`src/rtl/mem_arbiter.sv`:
```
// Arbitrates a fetch port and a load/store port onto one byte-wide synchronous memory,
// splitting each 16-bit access into two little-endian byte cycles.
module mem_arbiter #(
    parameter int unsigned ADDR_W = 16,
    parameter bit          RR_EN  = 1'b1
) (
    input  logic              clk,
    input  logic              reset,
    input  logic              if_req,
    input  logic [ADDR_W-1:0] if_addr,
    output logic [15:0]       if_rdata,
    output logic              if_ack,
    input  logic              ls_req,
    input  logic              ls_we,
    input  logic              ls_word,
    input  logic [ADDR_W-1:0] ls_addr,
    input  logic [15:0]       ls_wdata,
    output logic [15:0]       ls_rdata,
    output logic              ls_ack,
    output logic              mem_en,
    output logic              mem_we,
    output logic [ADDR_W-1:0] mem_addr,
    output logic [7:0]        mem_wdata,
    input  logic [7:0]        mem_rdata,
    output logic              busy
);

    typedef enum logic [2:0] {
        IDLE,
        PH0,
        PH1,
        CAP,
        ACK
    } state_t;

    localparam logic PORT_IF = 1'b0;
    localparam logic PORT_LS = 1'b1;

    state_t            state, state_nxt;
    logic              last_grant, last_grant_nxt;
    logic              cur_port, cur_port_nxt;
    logic              cur_we, cur_we_nxt;
    logic              cur_word, cur_word_nxt;
    logic [ADDR_W-1:0] cur_addr, cur_addr_nxt;
    logic [15:0]       cur_wdata, cur_wdata_nxt;
    logic [7:0]        lo_byte, lo_byte_nxt;

    logic              mem_en_nxt, mem_we_nxt;
    logic [ADDR_W-1:0] mem_addr_nxt;
    logic [7:0]        mem_wdata_nxt;
    logic [15:0]       if_rdata_nxt, ls_rdata_nxt;
    logic              if_ack_nxt, ls_ack_nxt;

    logic              grant_ls;
    logic [15:0]       cap_word;

    assign busy = (state != IDLE);

    always_ff @(posedge clk) begin
        if (reset) begin
            state      <= IDLE;
            last_grant <= PORT_IF;
            cur_port   <= PORT_IF;
            cur_we     <= 1'b0;
            cur_word   <= 1'b0;
            cur_addr   <= '0;
            cur_wdata  <= '0;
            lo_byte    <= '0;
            mem_en     <= 1'b0;
            mem_we     <= 1'b0;
            mem_addr   <= '0;
            mem_wdata  <= '0;
            if_rdata   <= '0;
            ls_rdata   <= '0;
            if_ack     <= 1'b0;
            ls_ack     <= 1'b0;
        end else begin
            state      <= state_nxt;
            last_grant <= last_grant_nxt;
            cur_port   <= cur_port_nxt;
            cur_we     <= cur_we_nxt;
            cur_word   <= cur_word_nxt;
            cur_addr   <= cur_addr_nxt;
            cur_wdata  <= cur_wdata_nxt;
            lo_byte    <= lo_byte_nxt;
            mem_en     <= mem_en_nxt;
            mem_we     <= mem_we_nxt;
            mem_addr   <= mem_addr_nxt;
            mem_wdata  <= mem_wdata_nxt;
            if_rdata   <= if_rdata_nxt;
            ls_rdata   <= ls_rdata_nxt;
            if_ack     <= if_ack_nxt;
            ls_ack     <= ls_ack_nxt;
        end
    end

    // With both ports requesting, round-robin favours the port that did not win last time.
    always_comb begin
        grant_ls = 1'b0;
        if (ls_req) begin
            if (!if_req || !RR_EN) begin
                grant_ls = 1'b1;
            end else begin
                grant_ls = (last_grant == PORT_IF);
            end
        end
    end

    assign cap_word = cur_word ? {mem_rdata, lo_byte} : {8'h00, mem_rdata};

    always_comb begin
        state_nxt      = state;
        last_grant_nxt = last_grant;
        cur_port_nxt   = cur_port;
        cur_we_nxt     = cur_we;
        cur_word_nxt   = cur_word;
        cur_addr_nxt   = cur_addr;
        cur_wdata_nxt  = cur_wdata;
        lo_byte_nxt    = lo_byte;
        mem_en_nxt     = mem_en;
        mem_we_nxt     = mem_we;
        mem_addr_nxt   = mem_addr;
        mem_wdata_nxt  = mem_wdata;
        if_rdata_nxt   = if_rdata;
        ls_rdata_nxt   = ls_rdata;
        if_ack_nxt     = 1'b0;
        ls_ack_nxt     = 1'b0;

        case (state)
            IDLE: begin
                if (if_req || ls_req) begin
                    last_grant_nxt = grant_ls ? PORT_LS : PORT_IF;
                    cur_port_nxt   = grant_ls ? PORT_LS : PORT_IF;
                    cur_we_nxt     = grant_ls ? ls_we : 1'b0;
                    cur_word_nxt   = grant_ls ? ls_word : 1'b1;
                    cur_addr_nxt   = grant_ls ? ls_addr : if_addr;
                    cur_wdata_nxt  = grant_ls ? ls_wdata : 16'h0000;
                    mem_en_nxt     = 1'b1;
                    mem_we_nxt     = grant_ls ? ls_we : 1'b0;
                    mem_addr_nxt   = grant_ls ? ls_addr : if_addr;
                    mem_wdata_nxt  = grant_ls ? ls_wdata[7:0] : 8'h00;
                    state_nxt      = PH0;
                end
            end
            PH0: begin
                if (cur_word) begin
                    mem_addr_nxt  = cur_addr + ADDR_W'(1);
                    mem_wdata_nxt = cur_wdata[15:8];
                    state_nxt     = PH1;
                end else begin
                    mem_en_nxt = 1'b0;
                    mem_we_nxt = 1'b0;
                    state_nxt  = CAP;
                end
            end
            PH1: begin
                lo_byte_nxt = mem_rdata;
                mem_en_nxt  = 1'b0;
                mem_we_nxt  = 1'b0;
                state_nxt   = CAP;
            end
            CAP: begin
                if (cur_port == PORT_LS) begin
                    ls_rdata_nxt = cap_word;
                    ls_ack_nxt   = 1'b1;
                end else begin
                    if_rdata_nxt = cap_word;
                    if_ack_nxt   = 1'b1;
                end
                state_nxt = ACK;
            end
            ACK: begin
                state_nxt = IDLE;
            end
            default: begin
                state_nxt = IDLE;
            end
        endcase
    end

endmodule

```
`config.mk`:
```
export PLATFORM = asap7
export DESIGN_NAME = mem_arbiter
export DESIGN_NICKNAME = d
export VERILOG_FILES = /design/src/rtl/mem_arbiter.sv
export SDC_FILE = /design/constraint.sdc
export NUM_CORES = 1
export LEC_CHECK = 0
export BUFFER_PORTS_ARGS = -buffer_cell BUFx2_ASAP7_75t_R
export CAP_MARGIN = 20
export CORE_AREA = 2 2 13 18.6
export CORNER = BC
export DETAILED_ROUTE_END_ITERATION = 10
export DIE_AREA = 0 0 15 20.6
export HOLD_SLACK_MARGIN = 12.0
export PLACE_DENSITY = 0.73
export REMOVE_ABC_BUFFERS = 1
export SYNTH_ARGS = -nofsm -noshare
export SYNTH_HDL_FRONTEND = slang
export SYNTH_SLANG_ARGS = --single-unit
export TNS_END_PERCENT = 5
```
`constraint.sdc`:
```
# times in ps, capacitances in fF
create_clock -name clk -period 200 [get_ports clk]
set_input_delay 40 -clock clk [delete_from_list [all_inputs] [get_ports clk]]
set_output_delay 40 -clock clk [all_outputs]
set_load 5 [all_outputs]
```
==> run_results.csv, run 1 <==
group,metric,value,unit
clock_tree,root_buffer,"BUFx4",
clock_tree,cts.sinks,97,
synthesis,synth_cell_types,26,
power_and_ir_drop,cellPowerDensity,24700,mW/mm^2
route,wl_m4,156,microns
route,first_pass_iters,4,
worst_setup_path,startpoint_type,"flop",
clock_tree,cts.path.max_buffers,2,
synthesis,synthArstFlopShare,0,%
synthesis,ys_seq_elements,97,
synthesis,yosys_warnings,1,
synthesis,synth_top_area_share,40.3,%
grt,grt_pass1_vias,5292,
floorplanning,die_h,20.6,microns
synthesis,synth_ff_type,"DFFHQNx1",
floorplanning,rows,60,
worst_setup_path,crit_start,"cur_addr[2]$_SDFFE_PP0P_",
grt,grt_pass1_wl,2640,microns
worst_setup_path,critical_path_class,"reg -> reg",
final_layout,finish.utilization,48.9,%
grt,gr-total-overflow,0,
synthesis,syn_avg_cell_area,0.126,sq um
job,cap_viol_max_count,0,
placed_design,port_buffers,122,
worst_setup_path,cp_data_arrival_time,235,ps
route,post_drt_via_cell_ratio,6.67,
route,wl_per_cell,2.03,microns
grt,grt_max_degree,42,
floorplanning,core_area,177,sq um
synthesis,yosys-top-cells-area,"DFFHQNx1 (40%), OA211x2 (13%), NAND2x1 (8.6%)",
route,wl,1670,microns
placed_design,placed_cells,791,
placed_design,dp_hpwl,1300,microns
route,vias,5485,
timing,fmax,5060,MHz
timing,worst-slew-pin-transition,74.6,ps
power_and_ir_drop,power.leakage,53.1,nW
clock_tree,cts_buffers,9,
final_layout,drive_gt1_share,46.9,%
timing,setup_ws,2.44,ps
timing,hold_viol_final,0,
clock_tree,path_clk_slew,24,ps
final_layout,stdcell_count,822,
route,drc,0,
route,antenna_left,0,
synthesis,yosysMostFrequentCell,"DFFHQNx1",
grt,grt_use_total,6.37,%
floorplanning,die-width,15,microns
final_layout,area_delta_synth_final,23.1,%
clock_tree,clkLatencyLatePin,49,ps
worst_setup_path,crit_required,237,ps
floorplanning,ioPinCount,123,
timing,hold_slack,20.1,ps
worst_setup_path,rr_startpoint,"cur_addr[2]$_SDFFE_PP0P_",
synthesis,synth_top_cell_by_area,"DFFHQNx1",
timing,fin_tns_setup,0,ps
final_layout,final_net_count,759,
run_status,status,"completed",
clock_tree,tritoncts,"done",
route,dr_wl_m3,834,microns
timing,maxSlewViolCount,0,
worst_setup_path,r2r_end,"mem_addr[12]$_SDFFE_PP0P_",
timing,finalSetupViolCount,0,
placed_design,routabilityCongestion,0.526,
synthesis,synth_common_cells,"DFFHQNx1 (97), INVx1 (81), OA211x2 (80), NAND2x1 (69), BUFx2 (39)",
floorplanning,start_util,39.7,%
synthesis,postSynthCellCount,555,
timing,min_period,198,ps
synthesis,ys_seq_area_share,40.3,%
timing,period_share,98.8,%
worst_setup_path,crit_fanout,5,
final_layout,fill_cells,900,
route,drt-m2-wl,589,microns
synthesis,syn_area,70.1,sq um
worst_setup_path,regToRegSetupSlack,2,ps
worst_setup_path,end_kind,"flop",
worst_setup_path,worstSetupEndpoint,"mem_addr[12]$_SDFFE_PP0P_",
timing,slew-limit-headroom,76.7,%
worst_setup_path,reg2regPathDepth,5,
floorplanning,dieArea,309,sq um
route,drt_iter0_drc,112,
hold_path,hp-class,"in -> reg",
clock_tree,cts_htree_levels,3,
placed_design,preCtsSetupSlack,4.87,ps
final_layout,diodes,0,
power_and_ir_drop,vdd_drop_max,8400,uV
timing,finalClockSkew,3.16,ps
timing,rsz0062_at_grt,"true",
[per-layer routing]
layer / GRT usage, % / share of wire [%] / up-vias
M7: 0 / 0 / -
M3: 13.4 / 50 / 336
M4: 2.46 / 9.4 / 87
M1: - / - / 2179
M5: 2.31 / 5.2 / 0
M6: 0 / 0 / 0
M2: 12.7 / 35 / 2883
[how the worst min path moves through the flow]
stage / from / endpoint / slack [ps] / cells past startpoint
global placement: mem_addr[4]$_SDFFE_PP0P_ / mem_addr[4]$_SDFFE_PP0P_ / 41 / 1
global route: if_addr[10] / cur_addr[10]$_SDFFE_PP0P_ / 19 / 4
CTS: ls_we / mem_we$_SDFFE_PP0P_ / 12 / 3
floorplan: reset / cur_addr[10]$_SDFFE_PP0P_ / 35 / 1
detailed placement: mem_addr[4]$_SDFFE_PP0P_ / mem_addr[4]$_SDFFE_PP0P_ / 40 / 1
finish: ls_wdata[14] / cur_wdata[14]$_SDFFE_PP0P_ / 20 / 4
[state kept, by name, summed over array words and instances, names as in the netlist, 3 cells and up]
| name | cells |
|---|---|
| state | 3 |
| lo_byte | 8 |
| cur_wdata | 8 |
| cur_addr | 16 |
| mem_wdata | 8 |
| mem_addr | 16 |
| ls_rdata | 16 |
| if_rdata | 16 |
[through the flow]
step / power [mW] / instance area [sq um]
6_report: 2.13 / 86.4
4_1_cts: 2.14 / 86.4
2_1_floorplan: 1.42 / 66.9
5_1_grt: 2.19 / 86.4
3_5_place_dp: 1.61 / 82.8
3_3_place_gp: 1.60 / 82.8
[power breakdown]
part	internal (mW)	switching, mW
registers	0.851	0.0518
clock network	0.276	0.266
logic	0.326	0.363
total	1.45	0.681
[cell usage in the layout (no fill, tap or decap), types with 2 or more instances in the layout]
cell,netlist,layout
BUFx2,39,132
DFFHQNx1,97,96
INVx1,81,81
OA211x2,80,80
NAND2x1,69,69
BUFx3,3,38
AO21x1,34,34
AND2x2,26,26
OA21x2,19,19
AO221x1,15,15
AND3x1,16,15
OR3x1,13,13
OAI21x1,9,9
AOI21x1,9,9
NOR2x1,9,9
BUFx4,0,9
AOI211x1,8,8
OR4x1,8,8
OR2x2,7,7
BUFx6f,1,4
AOI221x1,3,3
XNOR2x1,2,2
XNOR2x2,2,2
XOR2x2,2,2
BUFx4f,0,2
BUFx24,0,2
[repair_timing]
action,CTS,global route
setup buffers,5,0
gates cloned,0,0
gates resized for setup,5,0
hold buffers,10,1
setup endpoints to repair,2,2
pin swaps,0,3
endpoints found under the hold margin,10,1
[worst max-delay path, cell delays in order (launching register included)]
cell and delay [ps]:
DFFHQNx1 47, OR4x1 38, OR4x1 39, OR3x1 30, XNOR2x1 18, AOI221x1 11
[cells by family after synthesis]
group | Yosys count | synth area share [%]
AO/OA/AOI/OAI | 179 | 29.8
XOR/XNOR | 6 | 1.41
buffers and inverters | 124 | 9.69
flip-flops | 97 | 40.3
AND/OR/NAND/NOR | 149 | 18.8
[area by class of cell]
cell class                 count  area [sq um]  share of cell area (%)
clock buffer                  13          2.03                    2.35
multi-input combinational    334          35.2                    40.7
clock inverter                 3         0.292                   0.338
sequential                    97          28.3                    32.8
inverter                      81          3.54                    4.10
tap                          120          3.50                    4.05
timing repair buffer         174          13.5                    15.7
Note: power is estimated with default switching activity, not from simulation.
==> run 2: changes to the inputs <==
==> constraint.sdc (replaced) <==
# times in ps, capacitances in fF
create_clock -name clk -period 250 [get_ports clk]
set_input_delay 50 -clock clk [delete_from_list [all_inputs] [get_ports clk]]
set_output_delay 50 -clock clk [all_outputs]
set_load 10 [all_outputs]
==> run_results.csv, run 2 (same netlist as run 1, synthesis figures left out) <==
group,metric,value,unit
worst_setup_path,cp.depth,3,
worst_setup_path,crit_required,200,ps
clock_tree,cts.sinks,97,
hold_path,holdPathStages,3,
timing,finalSetupViolCount,0,
worst_setup_path,critPathSlowestCell,"DFFHQNx2",
placed_design,routabilityCongestion,0.519,
clock_tree,cts_htree_levels,3,
timing,slew-limit-headroom,66.8,%
final_layout,design_area,83.4,sq um
floorplanning,die-width,15,microns
power_and_ir_drop,power.leakage,49.8,nW
grt,grt_pass1_vias,5004,
power_and_ir_drop,cellPowerDensity,21100,mW/mm^2
timing,worst-slew-pin-transition,106,ps
floorplanning,dieArea,309,sq um
route,drt_iter0_drc,118,
route,antenna_left,0,
final_layout,final_net_count,722,
timing,hold_viol_final,0,
final_layout,drive_gt1_share,43.9,%
timing,min_period,234,ps
placed_design,port_buffers,122,
route,first_pass_iters,4,
power_and_ir_drop,total_power,1.76,mW
hold_path,holdPathEnd,"cur_addr[4]$_SDFFE_PP0P_",
clock_tree,holdBufCountCts,0,
worst_setup_path,r2r_end,"mem_addr[12]$_SDFFE_PP0P_",
floorplanning,start_util,39.7,%
route,post_drt_via_cell_ratio,6.77,
worst_setup_path,cp_data_arrival_time,184,ps
final_layout,final_common_cell,"BUFx2",
hold_path,hold_start,"if_addr[4]",
worst_setup_path,crit_path_max_incr_delay,59,ps
placed_design,dpl-instance-area,80.7,sq um
clock_tree,path_clk_slew,22,ps
placed_design,dp_hpwl,1260,microns
timing,period_share,93.6,%
route,drt-m2-wl,595,microns
floorplanning,rows,60,
route,top_layer_used,"M5",
worst_setup_path,crit_fanout,11,
clock_tree,clkLatencyLatePin,50,ps
final_layout,diodes,0,
timing,rsz0062_at_grt,"false",
final_layout,final_cell_mix,"BUFx2 (122), DFFHQNx1 (96), INVx1 (81)",
grt,grt_use_total,6.25,%
worst_setup_path,reg2regPathDepth,5,
floorplanning,ioPinCount,123,
final_layout,area_delta_synth_final,18.9,%
job,cap_viol_max_count,0,
worst_setup_path,critical_path_buf_inv_count,2,
timing,maxSlewViolCount,0,
grt,grt_pass1_wl,2560,microns
timing,fmax,4270,MHz
clock_tree,cts_buffers,9,
floorplanning,die_h,20.6,microns
clock_tree,tritoncts,"done",
floorplanning,core_area,177,sq um
worst_setup_path,regToRegSetupSlack,39,ps
route,dr_wl_m3,821,microns
run_status,status,"completed",
route,wl_m4,145,microns
timing,fin_tns_setup,0,ps
worst_setup_path,critical_path_class,"reg -> out",
worst_setup_path,crit_chain,"AND3x2, INVx1, BUFx2",
worst_setup_path,rr_startpoint,"cur_addr[0]$_SDFFE_PP0P_",
worst_setup_path,end_kind,"primary output",
route,wl,1640,microns
route,wl_per_cell,2.08,microns
worst_setup_path,startpoint_type,"flop",
hold_path,hp-class,"in -> reg",
clock_tree,cts.path.max_buffers,2,
power_and_ir_drop,vdd_drop_max,9930,uV
final_layout,finish.utilization,47.2,%
route,drc,0,
timing,finalClockSkew,3.51,ps
worst_setup_path,critical-path-top-delay-family,"flip-flops",
grt,grt_max_degree,41,
grt,gr-total-overflow,0,
clock_tree,root_buffer,"BUFx4",
route,vias,5318,
run 2: cell types whose count changed in the layout (fill, tap and decap cells not counted), sizes merged:
| cell | previous run | this run |
|---|---|---|
| INV | 84 | 82 |
| BUF | 187 | 151 |
| CKINVDC | 0 | 1 |
run 2: layout make-up:
class                      instances  area [sq um]
clock buffer                      14          2.26
clock inverter                     2         0.423
fill                             919          93.3
inverter                          81          3.54
multi-input combinational        334          35.1
sequential                        97          28.3
tap                              120          3.50
timing repair buffer             137          10.3
run 2: worst register-to-register path: cells and delay by family, from the launching register on:
kind	cells	stage delay (ps)
compound gates	1	11
xor+xnor	1	19
flops	1	55
simple gates	3	115
run 2: how the worst max path moves through the flow:
stage                     startpoint                         end  slack (ps)
2_1_floorplan  state[0]$_SDFFE_PP0P_    cur_addr[8]$_SDFFE_PP0P_          18
3_3_place_gp                  ls_req   cur_wdata[9]$_SDFFE_PP0P_          44
3_5_place_dp   state[0]$_SDFFE_PP0P_  cur_wdata[12]$_SDFFE_PP0P_          40
4_1_cts        state[0]$_SDFFE_PP0P_                        busy           5
5_1_grt        state[1]$_SDFFE_PP0P_                        busy           9
6_report       state[0]$_SDFFE_PP0P_                        busy          16
run 2: timing repair:
item                                    4_1_cts  5_1_grt
setup buffers                                 0        0
pin swaps                                     0        0
gates resized for setup                       1        1
endpoints found under the setup margin        1        1
run 2: power breakdown:
part | switching, mW | total (mW) | internal (mW)
logic | 0.331 | 0.562 | 0.231
registers | 0.0535 | 0.734 | 0.681
clock network | 0.213 | 0.459 | 0.246
run 2: through the flow:
stage                     cells  hold slack, ps  setup WS (ps)
after floorplan             512            38.8           17.8
after global placement      769            40.6           43.9
after detailed placement    769            40.1           39.8
after CTS                   785            19.0           4.87
after global routing        785            17.8           9.10
final                       785            20.3           16.0
run 2: routing by layer:
metal  GRT usage [%]  vias to the layer above
M1                 -                     2104
M2              12.6                     2822
M3              12.9                      313
M4              2.50                       79
M5              2.40                        0
M6                 0                        0
M7                 0                        -
==> run 3: changes to the inputs <==
Settings changed: BUFFER_PORTS_ARGS -buffer_cell BUFx2_ASAP7_75t_R to unset, DONT_BUFFER_PORTS set to 1, PLACE_DENSITY 0.73 to 0.67.
Clock period 250 ps to 280 ps, I/O delays scaled along.
==> run_results.csv, run 3 (same netlist as run 1, synthesis figures left out) <==
group,metric,value,unit
timing,maxSlewViolCount,0,
worst_setup_path,rr_startpoint,"state[1]$_SDFFE_PP0P_",
run_status,status,"completed",
route,wl,1660,microns
final_layout,seq_area,28.3,sq um
floorplanning,start_util,39.7,%
timing,rsz0062_at_grt,"false",
worst_setup_path,startpoint_type,"flop",
grt,grt_pass1_vias,4602,
grt,grt_pass1_wl,2550,microns
floorplanning,rows,60,
final_layout,final_common_cell,"DFFHQNx1",
placed_design,dpl-instance-area,71.3,sq um
timing,setup_ws,16.0,ps
floorplanning,die-width,15,microns
final_layout,stdcell_count,667,
timing,fin_tns_setup,0,ps
grt,grt_use_total,6.32,%
hold_path,hold_start,"if_addr[4]",
hold_path,holdPathEnd,"cur_addr[4]$_SDFFE_PP0P_",
clock_tree,cts.sinks,97,
clock_tree,clkLatencyLatePin,51,ps
worst_setup_path,end_kind,"primary output",
route,top_layer_used,"M5",
clock_tree,cts_setup_buffers,0,
clock_tree,ctsResizeCount,0,
power_and_ir_drop,power.leakage,42.6,nW
power_and_ir_drop,cellPowerDensity,19200,mW/mm^2
final_layout,design_area,73.7,sq um
route,vias,4904,
hold_path,hp-class,"in -> reg",
timing,slew-limit-headroom,64.8,%
route,drc,0,
route,dr_wl_m3,817,microns
final_layout,multi_input_area,35.1,sq um
floorplanning,core_area,177,sq um
final_layout,final_net_count,604,
final_layout,area_delta_synth_final,5.07,%
job,cap_viol_max_count,0,
timing,hold_viol_final,0,
timing,fmax,3790,MHz
floorplanning,die_h,20.6,microns
worst_setup_path,regToRegSetupSlack,48,ps
timing,min_period,264,ps
clock_tree,cts.path.max_buffers,2,
grt,grt_max_degree,34,
clock_tree,cts_buffers,9,
placed_design,port_buffers,0,
timing,finalClockSkew,3.96,ps
placed_design,placed_cells,642,
route,antenna_left,0,
clock_tree,root_buffer,"BUFx4",
final_layout,final_cell_mix,"DFFHQNx1 (97), INVx1 (81), OA211x2 (80)",
worst_setup_path,critical_path_class,"reg -> out",
clock_tree,cts_htree_levels,3,
clock_tree,holdBufCountCts,6,
worst_setup_path,reg2regPathDepth,6,
worst_setup_path,crit_fanout,11,
placed_design,preCtsSetupSlack,52.3,ps
clock_tree,tritoncts,"done",
route,wl_per_cell,2.49,microns
final_layout,diodes,0,
timing,finalSetupViolCount,0,
worst_setup_path,crit_required,224,ps
placed_design,dp_hpwl,1240,microns
route,drt-m2-wl,570,microns
worst_setup_path,r2r_end,"mem_addr[5]$_SDFFE_PP0P_",
clock_tree,path_clk_slew,22,ps
grt,gr-total-overflow,0,
route,first_pass_iters,6,
final_layout,finish.utilization,41.7,%
route,wl_m4,174,microns
final_layout,drive_gt1_share,31.4,%
final_layout,fill_cells,875,
timing,period_share,94.3,%
timing,worst-slew-pin-transition,113,ps
placed_design,routabilityCongestion,0.510,
power_and_ir_drop,vdd_drop_max,5130,uV
route,drt_iter0_drc,128,
floorplanning,dieArea,309,sq um
route,post_drt_via_cell_ratio,7.35,
hold_path,holdPathStages,2,
floorplanning,ioPinCount,123,
worst_setup_path,cp_data_arrival_time,208,ps
-- run 3: cell count changes in the layout (fill, tap and decap cells not counted) --
cell          delta
AND3x1           +1
BUFx4f           -1
BUFx24           -2
BUFx3            -5
DFFHQNx1         +1
INVx5            +2
AND3x2           -1
BUFx2          -113
DFFHQNx2         -1
INVx3            +2
CKINVDCx5p33     -1
-- run 3: critical path, cell delays in order (launching register included) --
cell,delay (ps)
DFFHQNx1,65
AND3x1,48
INVx1,43
-- run 3: power breakdown --
| part | internal [mW] | switching (mW) | total [mW] |
|---|---|---|---|
| Combinational | 0.166 | 0.282 | 0.448 |
| Clock | 0.123 | 0.190 | 0.313 |
| Sequential | 0.608 | 0.0494 | 0.657 |
-- run 3: final cells by class --
| type | count | share of cell area [%] |
|---|---|---|
| repair buffers | 19 | 2.16 |
| inverters | 81 | 4.81 |
| clock inverters | 5 | 0.613 |
| flip-flops and latches | 97 | 38.4 |
| clock buffers | 11 | 1.72 |
| well taps | 120 | 4.75 |
| multi-input cells | 334 | 47.6 |
-- run 3: worst max-delay path by stage --
stage	from	end	slack (ps)
floorplan	reset	mem_addr[0]$_SDFFE_PP0P_	45
global placement	state[1]$_SDFFE_PP0P_	mem_addr[5]$_SDFFE_PP0P_	58
detailed placement	state[1]$_SDFFE_PP0P_	mem_addr[5]$_SDFFE_PP0P_	52
CTS	state[0]$_SDFFE_PP0P_	busy	16
global route	state[0]$_SDFFE_PP0P_	busy	8
finish	state[0]$_SDFFE_PP0P_	busy	16
-- run 3: metrics by stage --
step	hold WS [ps]	power, mW
detailed placement	39.9	1.12
floorplan	38.8	1.07
finish	13.5	1.42
global placement	40.3	1.12
CTS	12.1	1.42
global route	12.1	1.46
-- run 3: layer usage --
metal  global-route usage [%]  up-vias
M1                          -     1868
M2                       12.7     2653
M3                       12.8      305
M4                       2.62       78
M5                       2.69        0
M6                          0        0
M7                          0        -
